[config.mk]
export PLATFORM = ihp-sg13g2
export DESIGN_NAME = serial_receive
export DESIGN_NICKNAME = d
export VERILOG_FILES = /design/src/rtl/serial_receive.sv
export SDC_FILE = /design/constraint.sdc
export NUM_CORES = 1
export LEC_CHECK = 0
export ABC_AREA = 1
export BUFFER_PORTS_ARGS = -buffer_cell sg13g2_buf_4
export CORE_MARGIN = 24
export CORE_UTILIZATION = 40
export CTS_BUF_LIST = sg13g2_buf_8
export CTS_CLUSTER_SIZE = 5
export DETAILED_ROUTE_END_ITERATION = 10
export SKIP_LAST_GASP = 1
export SLEW_MARGIN = 20
export SYNTH_ARGS = -nofsm -noshare
export SYNTH_HDL_FRONTEND = slang
export SYNTH_SLANG_ARGS = --single-unit
export TNS_END_PERCENT = 50
[constraint.sdc]
create_clock -name CLK_100_I -period 1.45 [get_ports CLK_100_I]
set_clock_uncertainty 0.05 [all_clocks]
set_input_delay 0 -clock CLK_100_I [delete_from_list [all_inputs] [get_ports CLK_100_I]]
set_output_delay 0 -clock CLK_100_I [all_outputs]
set_load 0.05 [all_outputs]
[src/rtl/serial_receive.sv]
// 8N1 LSB-first serial receiver: samples the synchronised RX line on a divided
// strobe, reassembles one byte per frame and flags framing errors.
module serial_receive #(
  parameter int QTR_BITS = 2,
  parameter int BAUD     = 2604,
  parameter int HBAUD    = 1302
) (
  input  logic       CLK_100_I,
  input  logic       RSTN_I,
  input  logic       SERIAL_I,
  output logic [7:0] BYTE_O,
  output logic       RDY_O,
  output logic       FRAME_ERR_O,
  output logic       BUSY_O
);

  // Handshake: RDY_O is a one-cycle valid pulse with no ready back-pressure;
  // BYTE_O holds the last good byte until the next good frame overwrites it.

  typedef enum logic [2:0] {
    S_IDLE,
    S_START,
    S_DATA,
    S_STOP,
    S_BREAK
  } state_t;

  localparam logic [11:0] BAUD_L  = 12'(BAUD);
  localparam logic [11:0] HBAUD_L = 12'(HBAUD);

  state_t              state;
  logic [QTR_BITS-1:0] qtr_cnt;
  logic                strb;
  logic [1:0]          sync_q;
  logic                rx;
  logic [11:0]         baud_cnt;
  logic [2:0]          bit_cnt;
  logic [7:0]          shift;

  assign strb   = &qtr_cnt;
  assign rx     = sync_q[1];
  assign BUSY_O = (state != S_IDLE);

  always_ff @(posedge CLK_100_I or negedge RSTN_I) begin
    if (!RSTN_I) begin
      qtr_cnt <= '0;
      sync_q  <= 2'b11;
    end else begin
      qtr_cnt <= qtr_cnt + 1'b1;
      sync_q  <= {sync_q[0], SERIAL_I};
    end
  end

  always_ff @(posedge CLK_100_I or negedge RSTN_I) begin
    if (!RSTN_I) begin
      state       <= S_IDLE;
      baud_cnt    <= '0;
      bit_cnt     <= '0;
      shift       <= '0;
      BYTE_O      <= '0;
      RDY_O       <= 1'b0;
      FRAME_ERR_O <= 1'b0;
    end else begin
      RDY_O       <= 1'b0;
      FRAME_ERR_O <= 1'b0;
      if (strb) begin
        case (state)
          S_IDLE: begin
            if (!rx) begin
              state    <= S_START;
              baud_cnt <= '0;
            end
          end
          S_START: begin
            // Half-bit check rejects glitches shorter than half a start bit.
            if (baud_cnt == HBAUD_L) begin
              baud_cnt <= '0;
              bit_cnt  <= '0;
              state    <= rx ? S_IDLE : S_DATA;
            end else begin
              baud_cnt <= baud_cnt + 1'b1;
            end
          end
          S_DATA: begin
            if (baud_cnt == BAUD_L) begin
              shift[bit_cnt] <= rx;
              baud_cnt       <= '0;
              if (bit_cnt == 3'd7) begin
                state <= S_STOP;
              end else begin
                bit_cnt <= bit_cnt + 1'b1;
              end
            end else begin
              baud_cnt <= baud_cnt + 1'b1;
            end
          end
          S_STOP: begin
            // Leaving mid-stop-bit lets an immediately following start bit be caught.
            if (baud_cnt == BAUD_L) begin
              baud_cnt <= '0;
              if (rx) begin
                BYTE_O <= shift;
                RDY_O  <= 1'b1;
                state  <= S_IDLE;
              end else begin
                FRAME_ERR_O <= 1'b1;
                state       <= S_BREAK;
              end
            end else begin
              baud_cnt <= baud_cnt + 1'b1;
            end
          end
          S_BREAK: begin
            if (rx) begin
              state <= S_IDLE;
            end
          end
          default: state <= S_IDLE;
        endcase
      end
    end
  end

endmodule

==> results of run 1 <==
-- cells in the final DEF (no fill, tap or decap) --
cell	n
inv_4	1
nor3_1	13
inv_1	37
a22oi_1	3
nand2_2	10
dlygate4sd3_1	2
buf_4	13
nand2b_1	2
nor2b_2	2
inv_2	3
nand3_1	18
buf_1	10
and2_1	1
buf_8	9
nor2_2	6
dfrbpq_1	40
nand4_1	3
nor2_1	38
nor2b_1	4
nand2_1	52
xnor2_1	1
nor3_2	1
o21ai_1	13
xor2_1	1
a21oi_1	11
-- report_power, final --
group          internal [W]  switching, W
Clock              0.000455      0.000275
Combinational      0.000141      0.000280
Sequential          0.00160     0.0000588
Total               0.00219      0.000613
-- worst register-to-register path: cells and delay by family, from the launching register on --
family                 cells  stage delay, ns
flip-flops                 1            0.24
AND/OR/NAND/NOR            6            0.52
AO/OA/AOI/OAI              1            0.11
buffers and inverters      1            0.15
-- cell type report --
| type | instances | area (um^2) |
|---|---|---|
| clock buffer | 9 | 212 |
| fill | 536 | 4530 |
| inverter | 41 | 234 |
| multi-input combinational | 179 | 1530 |
| sequential | 40 | 1960 |
| timing repair buffer | 25 | 294 |
-- stage by stage --
step / hold slack [ns] / util / worst slack [ns] / cell area, um^2
after floorplan: 0.000838 / - / 0.388 / 3740
after global placement: 0.0730 / 0.455 / 0.271 / 3980
after detailed placement: 0.0734 / 0.455 / 0.242 / 3980
after CTS: 0.142 / 0.483 / 0.241 / 4230
after global routing: 0.148 / 0.483 / 0.109 / 4230
final: 0.141 / 0.483 / 0.248 / 4230
-- registers in the layout, indices dropped and copies added (netlist names) --
| signal | flops |
|---|---|
| baud_cnt | 12 |
| BYTE_O | 8 |
| shift | 8 |
| bit_cnt | 3 |
| state | 3 |
| qtr_cnt | 2 |
| sync_q | 2 |
| FRAME_ERR_O | 1 |
| RDY_O | 1 |
-- routing by layer --
layer   share of wire  global-route usage  vias up
Metal1              -                   -      922
Metal2           0.52              0.0948      723
Metal3           0.48              0.0664        7
Metal4         0.0051                   0        0
Metal5              0                   0        -
-- kinds of logic (layout without fill, tap and decap cells) --
group / Yosys count / count (layout) / synth area share
buffers and inverters: 42 / 75 / 0.0688
and+or+nand+nor: 150 / 150 / 0.333
xor gates and xnor gates: 2 / 2 / 0.00776
DFF: 40 / 40 / 0.524
AOI/OAI and AO/OA: 27 / 27 / 0.0669
-- what timing repair did --
| item | CTS | global route |
|---|---|---|
| endpoints found under the setup margin | 0 | 0 |
| hold buffers | 2 | 0 |
| resized for setup | 0 | 0 |
| hold endpoints to repair | 6 | 0 |
-- worst max-delay path by stage --
| stage | end | slack (ns) | cells after the start |
|---|---|---|---|
| after floorplan | BYTE_O[6] | 0.39 | 9 |
| after global placement | baud_cnt[9] | 0.27 | 7 |
| after detailed placement | BYTE_O[3] | 0.24 | 8 |
| after CTS | BYTE_O[3] | 0.24 | 8 |
| after global routing | shift[6] | 0.11 | 7 |
| final | BYTE_O[3] | 0.25 | 8 |
==> impl_metrics.env, run 1 <==
export IMPL_status="complete, no violations"
export IMPL_layout_min_cycle_time_ns=1.20
export IMPL_rsz0062_at_grt="false"
export IMPL_dr_pass1_iters=4
export IMPL_ff2ff_path_depth=8
export IMPL_tightest_slew_ns=0.243
export IMPL_vias=1652
export IMPL_yosysTopAreaCell="dfrbpq_1"
export IMPL_min_from="sync_q[0]"
export IMPL_fmax_mhz=832
export IMPL_hold_end="sync_q[1]"
export IMPL_path_clk_slew_ns=0.03
export IMPL_track_usage=0.0395
export IMPL_cpPeakStageDelay_ns=0.24
export IMPL_crit_required_ns=1.44
export IMPL_crit_buf_inv=1
export IMPL_critPathKind="reg -> reg"
export IMPL_worstPathArrival_ns=1.19
export IMPL_area_growth_pct=12.9
export IMPL_clk_path_buf_depth=2
export IMPL_hold_violations=0
export IMPL_critical_path_cell_chain="nand2_2, nor2_2, nor2b_2, nand2_2, nor2_2, nand2_2, buf_1, o21ai_1"
export IMPL_path_delay_family="simple AND/OR/NAND/NOR gates"
export IMPL_fin_crit_sh=0.829
export IMPL_crit_fanout=8
export IMPL_fin_cells=294
export IMPL_ios=14
export IMPL_grt_pass1_vias=1653
export IMPL_rows=24
export IMPL_tapcell_inserted=0
export IMPL_tns_ns=0
export IMPL_synth_area_per_cell_um2=14.3
export IMPL_wl_per_cell_um=19.4
export IMPL_start_util=0.428
export IMPL_relSlewSlack=0.903
export IMPL_wl_um=5720
export IMPL_dieWidth_um=145
export IMPL_drc=0
export IMPL_synth_common_cells="52 x nand2_1, 40 x dfrbpq_1, 38 x nor2_1"
export IMPL_p_leak_nw=297
export IMPL_nets=299
export IMPL_grt_pass1_wl_um=9450
export IMPL_yosysMostFrequentCell="nand2_1"
export IMPL_synthCells=261
export IMPL_setup_viol=0
export IMPL_dieHeight_um=145
export IMPL_yosys_register_bits=40
export IMPL_hold_path_class="reg -> reg"
export IMPL_hold_path_cell_count=0
export IMPL_r2r_slack_ns=0.25
export IMPL_core_area_mm2=0.00875
export IMPL_antenna_found_initial=0
export IMPL_power_density_mw_per_mm2=664
export IMPL_dp_hpwl_um=4390
export IMPL_clk_latency_ns=0.17
export IMPL_reg2reg_to="BYTE_O[3]"
export IMPL_drtIter0Drc=63
export IMPL_io_buffers=13
export IMPL_cts_tree="built"
export IMPL_synth_flop_cell="dfrbpq_1"
export IMPL_wl_metal2_um=2950
export IMPL_synth_area_top_cells="dfrbpq_1 52%, nand2_1 10%, nor2_1 7.4%"
export IMPL_cts_sinks=40
export IMPL_cp_common_cell="nand2_2"
export IMPL_dpl_cell_count=283
export IMPL_diodes=0
export IMPL_place_congestion=0.481
export IMPL_startpoint="baud_cnt[9]"
export IMPL_drv_slew=0
export IMPL_synth_warnings=1
export IMPL_cp_start_kind="register"
export IMPL_htree_levels=3
export IMPL_wl_metal3_um=2730
export IMPL_cts_buffers=9
export IMPL_drv_fanout=0
export IMPL_p_total_w=0.00281
export IMPL_antenna_left=0
export IMPL_cts_setup_buffers=0
export IMPL_max_cap_violations=0
export IMPL_syn_nets=264
export IMPL_yosysSeqAreaShare=0.524
export IMPL_vias_per_cell=5.62
export IMPL_cts_root_buf="buf_8"
export IMPL_ir_drop_uv=6330
export IMPL_drive_gt1_frac=0.153
export IMPL_globalRouteOverflowTotal=0
export IMPL_slowest_stage="dfrbpq_1"
export IMPL_syn_area_mm2=0.00374
export IMPL_worstReg2RegStart="baud_cnt[9]"
export IMPL_wl_metal4_um=29
export IMPL_ys_types=22
export IMPL_die_area_mm2=0.0209
export IMPL_synth_top_cell_area_share=0.524
export IMPL_grt_max_degree=9
export IMPL_critPathCaptureType="register"
No activity file was read; power rests on OpenSTA's default activity.
==> inputs of run 2 (changes only) <==
- clock period: 1.45 -> 1 ns (I/O delays scaled with it)
==> run 2 against run 1 <==
The flow now finishes with violations (negative setup slack). Largest cell class unchanged. Worst setup slack lost 0.42 ns. Largest power group unchanged. Combinational power grew 120%. Wire length grew 23%. Critical endpoint is now baud_cnt[9]. First-iteration DRC count grew 110%. Critical path depth shrank 1. Clock-buffer cell count is the same. Die area is the same. Register-to-register slack lost 0.42 ns. Non-clock buffer count grew 82.
==> impl_metrics.env, run 2 (synthesized netlist as in run 1, its figures left out) <==
export IMPL_status="finished with violations"
export IMPL_violations="negative setup slack"
export IMPL_grt_pass1_vias=2003
export IMPL_fin_ws_ns=-0.173
export IMPL_drtIter0Drc=134
export IMPL_clk_latency_ns=0.17
export IMPL_crit_required_ns=0.99
export IMPL_largestRegisters="baud_cnt: 12 flops, BYTE_O: 8 flops, shift: 8 flops"
export IMPL_antenna_left=0
export IMPL_layout_commonest_cell="buf_1"
export IMPL_reg2reg_to="baud_cnt[9]"
export IMPL_max_cap_violations=0
export IMPL_crit_fanout=4
export IMPL_dieWidth_um=145
export IMPL_hold_violations=0
export IMPL_grt_max_degree=9
export IMPL_largest_reg_flops=12
export IMPL_wl_metal3_um=2980
export IMPL_power_density_mw_per_mm2=870
export IMPL_fmax_mhz=852
export IMPL_worstReg2RegStart="baud_cnt[3]"
export IMPL_core_area_mm2=0.00875
export IMPL_relSlewSlack=0.911
export IMPL_cts_buffers=9
export IMPL_critical_path_cell_chain="nand3_1, nor3_2, nor2b_2, buf_1, buf_1, nor2_1, nor3_1"
export IMPL_htree_levels=3
export IMPL_hold_path_class="in -> async"
export IMPL_fin_util=0.581
export IMPL_cts_sinks=40
export IMPL_wl_metal4_um=284
export IMPL_path_delay_family="simple AND/OR/NAND/NOR gates"
export IMPL_wl_metal2_um=3760
export IMPL_rows=24
export IMPL_rsz0062_at_grt="true"
export IMPL_p_total_w=0.00442
export IMPL_clk_path_buf_depth=2
export IMPL_track_usage=0.0465
export IMPL_dp_hpwl_um=4930
export IMPL_dr_pass1_iters=4
export IMPL_place_congestion=0.481
export IMPL_drc=0
export IMPL_grt_pass1_wl_um=11200
export IMPL_top_register="baud_cnt"
export IMPL_wl_per_cell_um=18.3
export IMPL_crit_buf_inv=2
export IMPL_cp_start_kind="register"
export IMPL_drv_slew=0
export IMPL_setup_viol=35
export IMPL_slowest_stage="dfrbpq_2"
export IMPL_layout_min_cycle_time_ns=1.17
export IMPL_fin_cells=383
export IMPL_critPathKind="reg -> reg"
export IMPL_vias_per_cell=5.21
export IMPL_worstPathArrival_ns=1.17
export IMPL_antenna_found_initial=0
export IMPL_io_buffers=13
export IMPL_top_layer="Metal4"
export IMPL_dieHeight_um=145
export IMPL_r2r_slack_ns=-0.17
export IMPL_path_clk_slew_ns=0.03
export IMPL_start_util=0.428
export IMPL_dpl_cell_count=347
export IMPL_tightest_slew_ns=0.224
export IMPL_ir_drop_uv=13500
export IMPL_nets=381
export IMPL_drive_gt1_frac=0.269
export IMPL_p_leak_nw=253
export IMPL_die_area_mm2=0.0209
export IMPL_area_growth_pct=35.9
export IMPL_wl_um=7030
export IMPL_globalRouteOverflowTotal=0
export IMPL_fin_crit_sh=1.17
export IMPL_regArea_mm2=0.00198
export IMPL_final_cell_mix="85 x buf_1, 42 x inv_1, 37 x nand2_1, 27 x dfrbpq_1, 25 x nand2_2"
export IMPL_tapcell_inserted=0
export IMPL_ios=14
export IMPL_drv_fanout=0
export IMPL_fill_cells=500
export IMPL_multi_input_area_mm2=0.00167
export IMPL_cts_tree="built"
export IMPL_cp_common_cell="buf_1"
export IMPL_cts_root_buf="buf_8"
export IMPL_ff2ff_path_depth=7
export IMPL_cpPeakStageDelay_ns=0.20
export IMPL_vias=1994
export IMPL_critPathCaptureType="register"
export IMPL_diodes=0
[run 2: changes by cell type in the layout (fill, tap and decap cells not counted), sizes merged]
cell | before | now
dlygate4sd3 | 2 | 1
inv | 41 | 48
buf | 32 | 115
[run 2: layout make-up]
cell class,instances,share of cell area
multi-input cells,179,0.328
clock buffers,9,0.0417
clock inverters,7,0.00749
flip-flops and latches,40,0.390
repair buffers,107,0.187
inverters,41,0.0467
[run 2: layer usage]
metal / up-vias / global-route usage
Metal4: 0 / 0.000858
Metal2: 851 / 0.117
Metal5: - / 0
Metal1: 1096 / -
Metal3: 47 / 0.0735
[run 2: worst max path at each step]
stage                start            to  slack, ns  cells after the start
6_report       baud_cnt[3]   baud_cnt[9]      -0.17                      7
5_1_grt        baud_cnt[2]  baud_cnt[11]      -0.23                      7
4_1_cts        baud_cnt[2]    bit_cnt[0]      -0.11                      9
3_5_place_dp   baud_cnt[3]      state[1]      -0.16                     11
3_3_place_gp   baud_cnt[3]    bit_cnt[2]      -0.13                     11
2_1_floorplan  baud_cnt[4]     BYTE_O[0]      -0.05                      9
[run 2: worst reg2reg max path, stage by stage (launching register included)]
cell and delay [ns]:
dfrbpq_2 0.20, nand3_1 0.15, nor3_2 0.20, nor2b_2 0.17, buf_1 0.08, buf_1 0.06, nor2_1 0.03, nor3_1 0.09
[run 2: stage by stage]
stage / hold slack [ns] / instance area (um^2) / worst slack, ns / TNS (ns)
4_1_cts: 0.124 / 4960 / -0.113 / -2.14
3_3_place_gp: 0.0753 / 4480 / -0.127 / -2.19
6_report: 0.120 / 5090 / -0.173 / -2.98
3_5_place_dp: 0.0716 / 4480 / -0.161 / -2.58
2_1_floorplan: 0.000838 / 3760 / -0.0453 / -0.413
5_1_grt: 0.134 / 5090 / -0.235 / -6.18
[run 2: timing repair]
item,CTS,global route
setup buffers,13,7
pin swaps,17,14
setup endpoints to repair,35,36
hold buffers,1,0
cloned,0,0
endpoints found under the hold margin,1,0
resized for setup,33,16
[run 2: power by group]
| part | internal, W | total (W) | switching [W] |
|---|---|---|---|
| clock | 0.000681 | 0.00110 | 0.000422 |
| sequential | 0.00233 | 0.00240 | 0.0000690 |
| combinational | 0.000381 | 0.000920 | 0.000539 |
==> inputs of run 3 (changes only) <==
- CORE_UTILIZATION: 40 -> 33
==> run 3 against run 2 <==
The run still ends with negative setup slack unresolved. First-iteration DRC count is 24% higher. Critical path type unchanged. Via count is 1.9% higher. Global-route usage is 0.57 points lower. Non-clock buffer count is 4 higher. Clock-buffer cell count stayed put. Critical endpoint is now bit_cnt[2]. Worst setup slack better by 0.044 ns. Highest routed layer is now Metal5.
==> impl_metrics.env, run 3 (synthesized netlist as in run 1, its figures left out) <==
export IMPL_finalHoldWorstSlack_ns=0.142
export IMPL_antenna_found_initial=0
export IMPL_tapcell_inserted=0
export IMPL_vias_per_cell=5.25
export IMPL_critPathCaptureType="register"
export IMPL_fin_ws_ns=-0.129
export IMPL_use_metal3=0.0613
export IMPL_rows=27
export IMPL_tightest_slew_ns=0.222
export IMPL_fill_cells=641
export IMPL_reg2reg_to="bit_cnt[2]"
export IMPL_path_clk_slew_ns=0.03
export IMPL_largestRegisters="baud_cnt: 12 flops, BYTE_O: 8 flops, shift: 8 flops"
export IMPL_area_growth_pct=38.4
export IMPL_use_metal4=0.000573
export IMPL_htree_levels=3
export IMPL_wl_per_cell_um=19.2
export IMPL_hold_path_class="reg -> reg"
export IMPL_r2r_slack_ns=-0.13
export IMPL_cpPeakStageDelay_ns=0.20
export IMPL_multi_input_area_mm2=0.00167
export IMPL_cp_start_kind="register"
export IMPL_setup_viol=37
export IMPL_drv_slew=0
export IMPL_largest_reg_flops=12
export IMPL_globalRouteOverflowTotal=0
export IMPL_p_leak_nw=382
export IMPL_slowest_stage="dfrbpq_2"
export IMPL_drtIter0Drc=166
export IMPL_cts_sinks=40
export IMPL_critPathKind="reg -> reg"
export IMPL_power_density_mw_per_mm2=864
export IMPL_worstReg2RegStart="baud_cnt[3]"
export IMPL_dieWidth_um=155
export IMPL_track_usage=0.0408
export IMPL_drv_fanout=0
export IMPL_start_util=0.346
export IMPL_grt_busiest_layer="Metal2"
export IMPL_rsz0062_at_grt="true"
export IMPL_top_register="baud_cnt"
export IMPL_regArea_mm2=0.00198
export IMPL_dpl_worst_slack_ns=-0.135
export IMPL_worstPathArrival_ns=1.13
export IMPL_antenna_left=0
export IMPL_nets=385
export IMPL_cts_buffers=9
export IMPL_status="finished with violations"
export IMPL_hold_end="sync_q[1]"
export IMPL_grt_max_degree=9
export IMPL_grt_pass1_vias=1984
export IMPL_max_cap_violations=0
export IMPL_die_area_mm2=0.0239
export IMPL_crit_required_ns=1.00
export IMPL_hold_path_cell_count=0
export IMPL_io_buffers=13
export IMPL_drive_gt1_frac=0.279
export IMPL_ff2ff_path_depth=9
export IMPL_ir_drop_uv=6480
export IMPL_critical_path_cell_chain="buf_1, nor2b_2, nand2_2, nor2_2, nand2_1, nand2_2, nor2b_2, nand3_1, nand2_1"
export IMPL_layout_min_cycle_time_ns=1.13
export IMPL_hold_violations=0
export IMPL_dr_pass1_iters=4
export IMPL_use_metal2=0.107
export IMPL_clk_path_buf_depth=2
export IMPL_diodes=0
export IMPL_core_area_mm2=0.0108
export IMPL_clk_latency_ns=0.17
export IMPL_relSlewSlack=0.911
export IMPL_crit_fanout=8
export IMPL_drc=0
export IMPL_ios=14
export IMPL_vias=2031
export IMPL_wl_um=7430
export IMPL_min_from="sync_q[0]"
export IMPL_grt_pass1_wl_um=11200
export IMPL_layout_commonest_cell="buf_1"
export IMPL_cts_root_buf="buf_8"
export IMPL_fmax_mhz=885
export IMPL_violations="negative setup slack"
export IMPL_cts_tree="built"
export IMPL_place_congestion=0.480
export IMPL_final_cell_mix="84 x buf_1, 40 x inv_1, 40 x nand2_1, 27 x dfrbpq_1, 24 x nor2_1"
export IMPL_dieHeight_um=155
export IMPL_fin_crit_sh=1.13
export IMPL_dp_hpwl_um=4900
## run 3: stage by stage
step / power (W) / util / instance area (um^2) / setup TNS (ns) / cells
2_1_floorplan: 0.00285 / - / 3760 / -0.413 / 261
3_3_place_gp: 0.00317 / 0.411 / 4450 / -2.20 / 342
3_5_place_dp: 0.00318 / 0.411 / 4450 / -2.66 / 342
4_1_cts: 0.00438 / 0.458 / 4960 / -1.90 / 376
5_1_grt: 0.00468 / 0.478 / 5180 / -5.55 / 387
6_report: 0.00448 / 0.478 / 5180 / -2.31 / 387
## run 3: worst max-delay path by stage
stage | from | end | slack [ns] | cells after the start
6_report | baud_cnt[3] | bit_cnt[2] | -0.13 | 9
5_1_grt | baud_cnt[2] | bit_cnt[2] | -0.20 | 9
4_1_cts | baud_cnt[2] | bit_cnt[1] | -0.1 | 9
3_5_place_dp | baud_cnt[8] | bit_cnt[1] | -0.13 | 10
3_3_place_gp | baud_cnt[8] | state[1] | -0.10 | 9
2_1_floorplan | baud_cnt[4] | BYTE_O[0] | -0.05 | 9
## run 3: cell type report
type | count | area share
sequential | 40 | 0.383
multi-input combinational | 179 | 0.322
timing repair buffer | 111 | 0.199
inverter | 41 | 0.0480
clock buffer | 9 | 0.0410
clock inverter | 7 | 0.00736
## run 3: timing repair
item | 4_1_cts | 5_1_grt
hold buffers | 2 | 0
pin swaps | 15 | 29
resized for setup | 29 | 30
setup endpoints to repair | 34 | 37
hold endpoints to repair | 3 | 0
setup buffers | 16 | 12
## run 3: metal layers
metal | routed length [um] | part of all wire
Metal3 | 3000 | 0.40
Metal4 | 281 | 0.038
Metal5 | 12 | 0.0016
Metal2 | 4140 | 0.56
## run 3: report_power, final
group	switching (W)	total, W	internal, W
Clock	0.000436	0.00112	0.000682
Combinational	0.000579	0.000954	0.000375
Sequential	0.0000728	0.00241	0.00233
## run 3: critical path, delay by kind of cell, from the launching register on
kind                   cells  cell delay, ns
AND/OR/NAND/NOR            8            0.68
buffers and inverters      1            0.08
flip-flops                 1            0.20
